`config.mk`:
```
export PLATFORM = asap7
export DESIGN_NAME = prefetch_writer
export DESIGN_NICKNAME = d
export VERILOG_FILES = /design/src/rtl/prefetch_writer.sv
export SDC_FILE = /design/constraint.sdc
export NUM_CORES = 1
export LEC_CHECK = 0
export BUFFER_PORTS_ARGS = -buffer_cell BUFx2_ASAP7_75t_R
export CAP_MARGIN = 20
export CORE_ASPECT_RATIO = 0.9
export CORE_UTILIZATION = 23
export CORNER = TC
export CTS_BUF_LIST = BUFx2_ASAP7_75t_R BUFx4_ASAP7_75t_R BUFx8_ASAP7_75t_R
export DETAILED_ROUTE_END_ITERATION = 6
export PLACE_DENSITY = 0.49
export SYNTH_ARGS = -nofsm -noshare
export SYNTH_HDL_FRONTEND = slang
export SYNTH_SLANG_ARGS = --single-unit
```
`constraint.sdc`:
```
# times in ps, capacitances in fF
create_clock -name clk_i -period 401 [get_ports clk_i]
set_input_delay 40.1 -clock clk_i [delete_from_list [all_inputs] [get_ports clk_i]]
set_output_delay 40.1 -clock clk_i [all_outputs]
set_load 10 [all_outputs]
```
`src/rtl/prefetch_writer.sv`:
```
// Instruction-fetch producer for the rv32i front-end FIFO: issues sequential fetches,
// writes responses into the FIFO, flushes on redirect. Optional: PREFETCH_DISCARD_CNT_EN.
module prefetch_writer #(
  parameter int          C_FIFO_DEPTH_X    = 2,
  parameter int          C_MAX_OUTSTANDING = 2,
  parameter logic [31:0] C_RESET_PC        = 32'h0000_0000
) (
  input  logic        clk_i,
  input  logic        resetb_i,
  input  logic        clk_en_i,
  input  logic        jump_i,
  input  logic [31:0] jump_addr_i,
  output logic        ireqvalid_o,
  output logic [31:0] ireqaddr_o,
  input  logic        ireqready_i,
  input  logic        irspvalid_i,
  input  logic [31:0] irspdata_i,
  input  logic        irsperror_i,
  output logic        fifo_flush_o,
  output logic        fifo_wr_o,
  output logic [64:0] fifo_din_o,
  input  logic        fifo_rd_i
`ifdef PREFETCH_DISCARD_CNT_EN
  ,
  output logic [31:0] discard_cnt_o
`endif
);

  localparam int          LW    = C_FIFO_DEPTH_X + 1;
  localparam int          OW    = $clog2(C_MAX_OUTSTANDING + 1);
  localparam logic [31:0] DEPTH = 32'(1) << C_FIFO_DEPTH_X;
  localparam logic [31:0] MAXO  = 32'(C_MAX_OUTSTANDING);

  typedef enum logic {RUN, HALT} state_t;

  state_t          state_q, state_d;
  logic [31:0]     req_pc_q, req_pc_d;
  logic [31:0]     rsp_pc_q, rsp_pc_d;
  logic [31:0]     hold_addr_q, hold_addr_d;
  logic [LW-1:0]   level_q, level_d;
  logic [OW-1:0]   outst_q, outst_d;
  logic [OW-1:0]   discard_q, discard_d;
  logic            pending_q, pending_d;
  logic            stale_q, stale_d;
  logic            run_q;

  logic            jump_en;
  logic            credit_ok;
  logic            issue_ok;
  logic            req_valid;
  logic [31:0]     req_addr;
  logic            accept;
  logic            rsp;
  logic            keep;
  logic            drop;
  logic [31:0]     jump_target;
  logic            unusedJumpLsbs;

  assign unusedJumpLsbs = ^jump_addr_i[1:0];
  assign jump_target    = {jump_addr_i[31:2], 2'b00};

  // run_q keeps every output low until the first enabled edge after reset release
  assign jump_en   = jump_i & clk_en_i & run_q;
  assign credit_ok = ((32'(level_q) + 32'(outst_q)) < DEPTH) && (32'(outst_q) < MAXO);
  assign issue_ok  = run_q && (state_q == RUN) && credit_ok;
  assign req_valid = run_q & (issue_ok | pending_q);
  assign req_addr  = stale_q ? hold_addr_q : req_pc_q;
  assign accept    = req_valid & ireqready_i & clk_en_i;
  assign rsp       = irspvalid_i & clk_en_i & run_q;
  assign keep      = rsp & ~jump_i & (discard_q == '0);
  assign drop      = rsp & ~keep;

  assign ireqvalid_o  = req_valid;
  assign ireqaddr_o   = req_valid ? req_addr : 32'h0;
  assign fifo_flush_o = jump_en;
  assign fifo_wr_o    = keep;
  assign fifo_din_o   = keep ? {irsperror_i, rsp_pc_q, irspdata_i} : 65'h0;

  always_comb begin
    state_d     = state_q;
    req_pc_d    = req_pc_q;
    rsp_pc_d    = rsp_pc_q;
    hold_addr_d = hold_addr_q;
    stale_d     = stale_q;
    pending_d   = req_valid & ~ireqready_i;
    outst_d     = outst_q + OW'(accept) - OW'(rsp);
    level_d     = level_q + LW'(keep) - LW'(fifo_rd_i);
    discard_d   = discard_q - OW'(drop & (discard_q != '0)) + OW'(accept & stale_q);

    // A stale (pre-jump) request advances nothing in the new stream when accepted
    if (accept) begin
      stale_d = 1'b0;
      if (!stale_q) req_pc_d = req_pc_q + 32'd4;
    end

    if (keep) begin
      rsp_pc_d = rsp_pc_q + 32'd4;
      if (irsperror_i) state_d = HALT;
    end

    // Everything still in flight after a redirect belongs to the old stream
    if (jump_en) begin
      level_d   = '0;
      discard_d = outst_d;
      req_pc_d  = jump_target;
      rsp_pc_d  = jump_target;
      state_d   = RUN;
      if (req_valid && !ireqready_i) begin
        stale_d     = 1'b1;
        hold_addr_d = req_addr;
      end
    end
  end

  always_ff @(posedge clk_i or negedge resetb_i) begin
    if (!resetb_i) begin
      state_q     <= RUN;
      req_pc_q    <= C_RESET_PC;
      rsp_pc_q    <= C_RESET_PC;
      hold_addr_q <= 32'h0;
      level_q     <= '0;
      outst_q     <= '0;
      discard_q   <= '0;
      pending_q   <= 1'b0;
      stale_q     <= 1'b0;
      run_q       <= 1'b0;
    end else if (clk_en_i) begin
      state_q     <= state_d;
      req_pc_q    <= req_pc_d;
      rsp_pc_q    <= rsp_pc_d;
      hold_addr_q <= hold_addr_d;
      level_q     <= level_d;
      outst_q     <= outst_d;
      discard_q   <= discard_d;
      pending_q   <= pending_d;
      stale_q     <= stale_d;
      run_q       <= 1'b1;
    end
  end

`ifdef PREFETCH_DISCARD_CNT_EN
  logic [31:0] discard_cnt_q;

  always_ff @(posedge clk_i or negedge resetb_i) begin
    if (!resetb_i) begin
      discard_cnt_q <= 32'h0;
    end else if (drop && (discard_cnt_q != 32'hFFFF_FFFF)) begin
      discard_cnt_q <= discard_cnt_q + 32'd1;
    end
  end

  assign discard_cnt_o = discard_cnt_q;
`endif

  a_rd_nonempty : assert property (@(posedge clk_i) disable iff (!resetb_i)
    (clk_en_i && fifo_rd_i && !jump_en) |-> (level_q != '0));
  a_rsp_outst : assert property (@(posedge clk_i) disable iff (!resetb_i)
    (clk_en_i && irspvalid_i) |-> (outst_q != '0));
  a_level_max : assert property (@(posedge clk_i) disable iff (!resetb_i)
    32'(level_q) <= DEPTH);
  a_outst_max : assert property (@(posedge clk_i) disable iff (!resetb_i)
    32'(outst_q) <= MAXO);
  a_discard_le : assert property (@(posedge clk_i) disable iff (!resetb_i)
    discard_q <= outst_q);

endmodule

```
==> reports/qor.csv, run 1 <==
metric;value;unit
yosys-top-cells-area;DFFASRHQNx1 (41%), AND2x2 (6.4%), NAND2x1 (6.4%);
synth_common_cells;DFFASRHQNx1 (103), AND2x2 (70), NAND2x1 (70);
place_congestion;0.557;
ctsHtreeMaxLevel;3;
setup_violations;0;
grt_pass1_vias;6737;
finalCritPeriodShare;96.6;%
drive_gt1_share;43.6;%
critPathMaxStageDelay;70;ps
rsz0062_at_grt;no;
hold_viol;0;
ys_warn_count;1;
synth.largest_area_cell;DFFASRHQNx1;
finalWirelength;2540;um
r2r_slack;14;ps
async_flop_share;100;%
cts_sinks;103;
avgSynthCellArea;0.137;um^2
clk_latency;58;ps
worst-path-buf-inv;0;
wl_m3;1060;um
drtAntennaViolNets;0;
port_buffers;167;
seq_area_frac_synth;40.8;%
drtIter0Drc;133;
maxCapViolCount;0;
critPathArrivalTime;438;ps
post_drt_wl_per_cell;2.28;um
final-seq-area;39.0;um^2
max_freq;2.58;GHz
tightest_slew;188;ps
final_cells;1117;
cts_root_buf;BUFx8;
path_cells;OR4x1, OR5x1, OR3x1, OR5x1, OA211x2, AO21x2;
yosysMostFrequentCell;DFFASRHQNx1;
cp.required;452;ps
drt-m2-wl;1180;um
fin_setup_tns;0;ps
p_leak;87.7;nW
synthesis.instances;700;
grtUsagem3;10.1;%
dpl.cell_count;1094;
crit_top_cell;OR5x1;
post-route-util;28.9;%
diodes;0;
synthFlopType;DFFASRHQNx1;
vdd_ir_drop_max;0.00467;V
area_delta_synth_final;24.3;%
m4_wirelength;173;um
fillCellCount;2002;
synth_top_area_share;40.8;%
busiest_layer;M2;
max_slew_margin;41.3;%
maxSlewViolCount;0;
dr_total_vias;7461;
grt_pass1_wl;3810;um
worstPathMaxFanout;15;
p_per_area;12700;nW/um^2
die_w;23.5;um
clockBufferDepth;2;
hp-class;in -> async;
drc;0;
startpoint_type;flip-flop;
critPathCaptureType;flip-flop;
clkTransAtPathRegs;20;ps
grt_max_degree;59;
m2_usage;15.6;%
use_m4;1.84;%
skew;4.58;ps
critical-path-top-delay-family;simple AND/OR/NAND/NOR gates;
rows;71;
critPathKind;reg -> reg;
dp_hpwl;1960;um
syn_area;95.6;um^2
drt-vias-per-instance;6.68;
ys_ff_latch;103;
grt_use_total;6.00;%
numCtsBuffers;9;
outcome;finished, final reports clean;
cpMaxStageDelayCell;DFFASRHQNx1;
firstDrtPassIters;4;
multiInputGateArea;50.8;um^2
pin_count;172;
cts_tree;done;
period_needed;387;ps
grt_overflow_total;0;
dieArea;501;um^2
nets;1043;
synth.distinct_cells;32;
coreArea;411;um^2
initial_utilization;23.3;%
fp.dieH;21.3;um
cell usage in the layout (no fill, tap or decap), drive strengths merged, types with 5 or more instances in the layout:
cell type  count
AND3          10
XNOR2         26
OR2           16
OR3           36
XOR2          19
AO21          53
AOI21          5
OA211         34
DFFASRHQN    103
NOR2          42
NAND2         70
OA21          39
OR5           12
INV           59
AND2          70
AOI211         5
OAI21          8
BUF          213
TIEHI        103
OR4           32
routing by layer:
metal | vias up | part of all wire, %
M7 | - | 0
M5 | 0 | 5.3
M6 | 0 | 0
M3 | 351 | 41
M2 | 4179 | 46
M4 | 132 | 6.8
M1 | 2799 | -
report_power, final:
part / leakage, nW / switching [mW] / total [mW] / internal (mW)
Sequential: 18.3 / 0.0824 / 0.473 / 0.391
Combinational: 66.5 / 0.507 / 0.831 / 0.325
Clock: 2.89 / 0.109 / 0.202 / 0.0927
Total: 87.7 / 0.699 / 1.51 / 0.808
worst reg2reg max path: stages, from the launching register on:
cell         delay [ps]
DFFASRHQNx1          70
OR4x1                55
OR5x1                59
OR3x1                68
OR5x1                65
OA211x2              40
AO21x2               26
registers in the layout, summed over array words and instances, names as in the netlist:
register and cells:
req_pc_q 30, pending_q 1, state_q 1, discard_q 2, stale_q 1, run_q 1, rsp_pc_q 30, level_q 3
hold_addr_q 32, outst_q 2
repair_timing:
| item | 4_1_cts | 5_1_grt |
|---|---|---|
| endpoints found under the setup margin | 58 | 24 |
| hold buffers | 1 | 0 |
| hold endpoints to repair | 1 | 0 |
| gates resized for setup | 2 | 6 |
| setup buffers | 5 | 1 |
| pin swaps | 0 | 1 |
| cloned | 0 | 0 |
layout make-up:
type	instances	area share, %
well taps	142	3.48
inverters	54	2.02
multi-input cells	495	42.7
flip-flops and latches	103	32.8
clock inverters	5	0.331
repair buffers	202	13.2
tie cells	105	3.86
clock buffers	11	1.53
metrics by stage:
| step | setup WS [ps] | hold slack [ps] | area, um^2 | power (mW) |
|---|---|---|---|---|
| 2_1_floorplan | 7.56 | 18.9 | 100 | 1.14 |
| 5_1_grt | 0.677 | 7.75 | 119 | 1.56 |
| 3_5_place_dp | 18.8 | 58.9 | 116 | 1.30 |
| 4_1_cts | 0.229 | 6.15 | 119 | 1.51 |
| 3_3_place_gp | 20.9 | 59.5 | 116 | 1.30 |
| 6_report | 13.8 | 5.32 | 119 | 1.51 |
path summary, 6_finish.rpt:
check	startpoint	endpoint	depth (start not counted)
worst min-delay path	resetb_i	rsp_pc_q[8]	2
worst max register to register	req_pc_q[3]	req_pc_q[27]	6
worst max-delay path	req_pc_q[3]	req_pc_q[27]	6
max in group asynchronous	resetb_i	req_pc_q[31]	3
min in group clk_i	jump_addr_i[26]	req_pc_q[26]	2
worst min register to register	hold_addr_q[1]	hold_addr_q[1]	1
logic make-up after synthesis:
| group | Yosys count | share of synthesized area, % |
|---|---|---|
| and+or+nand+nor | 296 | 28.3 |
| xor gates and xnor gates | 45 | 7.59 |
| adders and majority gates | 1 | 0.213 |
| AOI/OAI and AO/OA | 153 | 17.0 |
| DFF | 103 | 40.8 |
| other | 2 | 0.0915 |
| buffers and inverters | 100 | 6.01 |
Power figures use the tool's default switching activity.
==> run 2, diff against run 1 <==
--- a/config.mk
+++ b/config.mk
@@ -7,12 +7,14 @@
 export LEC_CHECK = 0
 export BUFFER_PORTS_ARGS = -buffer_cell BUFx2_ASAP7_75t_R
 export CAP_MARGIN = 20
+export CELL_PAD_IN_SITES_DETAIL_PLACEMENT = 1
+export CELL_PAD_IN_SITES_GLOBAL_PLACEMENT = 1
 export CORE_ASPECT_RATIO = 0.9
 export CORE_UTILIZATION = 23
 export CORNER = TC
 export CTS_BUF_LIST = BUFx2_ASAP7_75t_R BUFx4_ASAP7_75t_R BUFx8_ASAP7_75t_R
 export DETAILED_ROUTE_END_ITERATION = 6
-export PLACE_DENSITY = 0.49
+export PLACE_DENSITY = 0.57
 export SYNTH_ARGS = -nofsm -noshare
 export SYNTH_HDL_FRONTEND = slang
 export SYNTH_SLANG_ARGS = --single-unit
==> reports/qor.csv, run 2 (synthesis results as in run 1) <==
metric;value;unit
outcome;finished, final reports clean;
totalPowerFinal;1.52;mW
firstDrtPassIters;4;
coreArea;411;um^2
clkTransAtPathRegs;20;ps
largest_reg_flops;32;
initial_utilization;23.3;%
critPathArrivalTime;343;ps
grt_overflow_total;0;
rows;71;
max_slew_margin;40.6;%
post-route-util;29.2;%
r2r_slack;28;ps
reg_top3;hold_addr_q x32, req_pc_q x30, rsp_pc_q x30;
p_per_area;12700;nW/um^2
maxCapViolCount;0;
fp.dieH;21.3;um
hp-class;in -> async;
critPathKind;reg -> out;
vdd_ir_drop_max;0.00451;V
cts_sinks;103;
setup_violations;0;
ctsHtreeMaxLevel;3;
diodes;0;
numCtsBuffers;9;
critPathCaptureType;primary output;
p_leak;89.6;nW
drt-vias-per-instance;6.62;
startpoint_type;flip-flop;
clockBufferDepth;2;
finalCritPeriodShare;95.4;%
grt_pass1_wl;4020;um
skew;5.01;ps
period_needed;383;ps
tightest_slew;190;ps
drc;0;
fin_area;120;um^2
pin_count;172;
max_freq;2.61;GHz
layout_common_cells;BUFx2 (154), DFFASRHQNx1 (103), TIEHIx1 (103);
grt_use_total;6.37;%
area_delta_synth_final;25.4;%
cts_tree;done;
grt_max_degree;85;
fin_setup_tns;0;ps
whs;3.42;ps
dieArea;501;um^2
nets;1051;
dr_total_vias;7450;
post_drt_wl_per_cell;2.37;um
cp.required;361;ps
final_common_cell;BUFx2;
port_buffers;167;
dp_hpwl;2050;um
top_register;hold_addr_q;
drive_gt1_share;44.2;%
drtIter0Drc;132;
clk_latency;59;ps
worstPathMaxFanout;34;
placed_cell_area;116;um^2
cts_root_buf;BUFx8;
die_w;23.5;um
rsz0062_at_grt;no;
grt_pass1_vias;6914;
drtAntennaViolNets;0;
place_congestion;0.550;
finalWirelength;2670;um
hold_viol;0;
maxSlewViolCount;0;
-- run 2: what timing repair did --
| item | 4_1_cts | 5_1_grt |
|---|---|---|
| setup endpoints to repair | 65 | 52 |
| hold endpoints to repair | 19 | 0 |
| hold buffers | 3 | 0 |
| resized for setup | 3 | 17 |
| pin swaps | 0 | 3 |
| setup buffers | 5 | 4 |
-- run 2: path summary, 6_finish.rpt --
path,startpoint,endpoint,cells after the start
worst max register to register,req_pc_q[3],req_pc_q[31],7
worst min-delay path,resetb_i,rsp_pc_q[27],3
worst max-delay path,outst_q[0],ireqaddr_o[7],7
worst min register to register,hold_addr_q[1],hold_addr_q[1],1
min in group clk_i,jump_addr_i[29],req_pc_q[29],3
max in group asynchronous,resetb_i,pending_q,4
-- run 2: metrics by stage --
stage,std cells,setup WS [ps]
4_1_cts,1121,1.95
3_5_place_dp,1097,33.9
2_1_floorplan,803,7.56
6_report,1125,18.3
3_3_place_gp,1097,35.1
5_1_grt,1125,4.03
-- run 2: report_power, final --
part           switching (mW)  internal, mW
clock                   0.120        0.0869
combinational           0.507         0.334
sequential             0.0836         0.391
total                   0.710         0.812
-- run 2: routing by layer --
layer / track usage, % / wire length, um / up-vias
M7: 0 / 0 / -
M4: 2.20 / 170 / 134
M2: 16.5 / 1260 / 4211
M1: - / - / 2814
M5: 2.20 / 135 / 0
M6: 0 / 0 / 0
M3: 10.6 / 1100 / 291
-- run 2: worst max-delay path: stages, from the launching register on --
cell and delay [ps]:
DFFASRHQNx1 64, OR3x1 42, NAND2x1 14, AO21x2 28, INVx1 10, BUFx5 34, OA211x2 48, BUFx2 37
-- run 2: final cells by class --
| cell class | instances | area [um^2] |
|---|---|---|
| Timing Repair Buffer | 210 | 16.5 |
| Tap cell | 142 | 4.14 |
| Tie cell | 105 | 4.59 |
| Multi-Input combinational cell | 495 | 50.8 |
| Clock buffer | 9 | 1.57 |
| Clock inverter | 7 | 0.904 |
| Sequential cell | 103 | 39.0 |
| Inverter | 54 | 2.41 |
| Fill cell | 2310 | 291 |
==> run 3, diff against run 2 <==
--- a/config.mk
+++ b/config.mk
@@ -10,11 +10,11 @@
 export CELL_PAD_IN_SITES_DETAIL_PLACEMENT = 1
 export CELL_PAD_IN_SITES_GLOBAL_PLACEMENT = 1
 export CORE_ASPECT_RATIO = 0.9
-export CORE_UTILIZATION = 23
+export CORE_UTILIZATION = 48
 export CORNER = TC
 export CTS_BUF_LIST = BUFx2_ASAP7_75t_R BUFx4_ASAP7_75t_R BUFx8_ASAP7_75t_R
 export DETAILED_ROUTE_END_ITERATION = 6
-export PLACE_DENSITY = 0.57
+export PLACE_DENSITY = 0.94
 export SYNTH_ARGS = -nofsm -noshare
 export SYNTH_HDL_FRONTEND = slang
 export SYNTH_SLANG_ARGS = --single-unit
==> constraint.sdc (replaced) <==
# times in ps, capacitances in fF
create_clock -name clk_i -period 460 [get_ports clk_i]
set_input_delay 46 -clock clk_i [delete_from_list [all_inputs] [get_ports clk_i]]
set_output_delay 46 -clock clk_i [all_outputs]
set_load 10 [all_outputs]
==> reports/qor.csv, run 3 (synthesis results as in run 1) <==
metric;value;unit
hold_viol;1;
final_common_cell;BUFx2;
initial_utilization;48.7;%
dpl.cell_count;1036;
coreArea;196;um^2
tightest_slew;249;ps
p_leak;84.3;nW
combPwrFrac;55.1;%
rows;49;
grt_pass1_vias;7068;
outcome;complete, but fails checks;
nets;1027;
placed_cell_area;113;um^2
fin_area;116;um^2
critPathArrivalTime;399;ps
finalWirelength;2300;um
fin_setup_tns;0;ps
cts_root_buf;BUFx4;
hp-class;in -> async;
cts_tree;done;
cp.required;414;ps
drt-m2-wl;842;um
switching_power;0.601;mW
whs;-6.00;ps
max_freq;2.25;GHz
grt_max_degree;69;
area_delta_synth_final;20.9;%
firstDrtPassIters;4;
skew;5.79;ps
port_buffers;167;
swShare;47.8;%
startpoint_type;flip-flop;
fillCellCount;1473;
ctsHtreeMaxLevel;3;
drtIter0Drc;161;
period_needed;445;ps
fp.dieH;15.4;um
post_drt_wl_per_cell;2.18;um
drc;0;
maxCapViolCount;0;
die_w;16.9;um
clkTransAtPathRegs;33;ps
pin_count;172;
largest_reg_flops;32;
setup_violations;0;
top_layer;M5;
drt-vias-per-instance;7.15;
place_ws;75.3;ps
dp_hpwl;1730;um
drive_gt1_share;42.4;%
m4_wirelength;289;um
maxSlewViolCount;0;
top_register;hold_addr_q;
clockBufferDepth;2;
dieArea;260;um^2
grt_use_total;10.7;%
reg2regPathDepth;6;
cellInternalPower;0.656;mW
layout_common_cells;BUFx2 (169), DFFASRHQNx1 (103), TIEHIx1 (103);
finalCritPeriodShare;96.7;%
violations;negative hold slack;
numCtsBuffers;9;
reg_top3;hold_addr_q x32, req_pc_q x30, rsp_pc_q x30;
drtAntennaViolNets;0;
vdd_ir_drop_max;0.00447;V
place_congestion;0.560;
worstPathMaxFanout;31;
p_clk_share;11.4;%
diodes;0;
critPathKind;reg -> out;
grt_overflow_total;0;
seqPwrFrac;33.5;%
dr_total_vias;7556;
p_per_area;10900;nW/um^2
grt_pass1_wl;3650;um
cts_sinks;103;
clk_latency;70;ps
wl_m3;1060;um
max_slew_margin;22.3;%
finalWorstSetupSlack;15.0;ps
critPathCaptureType;primary output;
final_cells;1057;
==> run 3: changes by cell type in the layout (fill, tap and decap cells not counted), moves of 2 or more <==
cell / previous run / this run
BUFx3: 49 / 12
INVx3: 0 / 2
BUFx8: 9 / 1
BUFx2: 154 / 169
BUFx4: 0 / 9
INVx4: 5 / 3
==> run 3: final cells by class <==
cell class / count / area, um^2 / share of cell area, %
tap: 98 / 2.86 / 2.47
inverter: 54 / 2.39 / 2.07
clock buffer: 10 / 1.09 / 0.946
sequential: 103 / 39.0 / 33.8
timing repair buffer: 186 / 14.2 / 12.2
clock inverter: 6 / 0.729 / 0.631
multi-input combinational: 495 / 50.8 / 43.9
tie: 105 / 4.59 / 3.97
==> run 3: worst max-delay path, stage by stage (launching register included) <==
cell	delay, ps
DFFASRHQNx1	76
OR3x1	46
NAND2x1	17
AO21x1	30
INVx1	20
BUFx3	38
OA211x2	53
BUFx2	37
==> run 3: power by group through the flow <==
stage	Sequential, mW	Clock, mW	Combinational (mW)
after global placement	0.426	0	0.678
after floorplan	0.416	0	0.582
final	0.421	0.144	0.692
after detailed placement	0.428	0	0.687
after CTS	0.422	0.145	0.689
after global routing	0.426	0.152	0.717
==> run 3: what timing repair did <==
action	in CTS	in global routing
endpoints found under the hold margin	3	0
hold buffers	3	0
setup endpoints to repair	0	28
resized for setup	0	0
setup buffers	0	2
==> run 3: routing by layer <==
layer,GRT usage (%),vias to the layer above
M5,3.88,0
M6,0,0
M2,26.0,4129
M3,19.8,547
M7,0,-
M1,-,2767
M4,3.45,113
==> run 3: per-stage QoR <==
step                      utilization (%)  power [mW]
after floorplan                         -       0.998
after global placement               57.7        1.10
after detailed placement             57.7        1.12
after CTS                            58.8        1.26
after global routing                 58.8        1.30
final                                58.8        1.26
==> run 3: final timing paths <==
kind	start	end	slack [ps]
worst min register to register	hold_addr_q[1]	hold_addr_q[1]	59
worst min-delay path	resetb_i	rsp_pc_q[3]	-6
min in group clk_i	jump_i	rsp_pc_q[27]	4
max in group asynchronous	resetb_i	stale_q	355
worst max register to register	req_pc_q[2]	req_pc_q[27]	67
worst max-delay path	level_q[1]	ireqaddr_o[11]	15
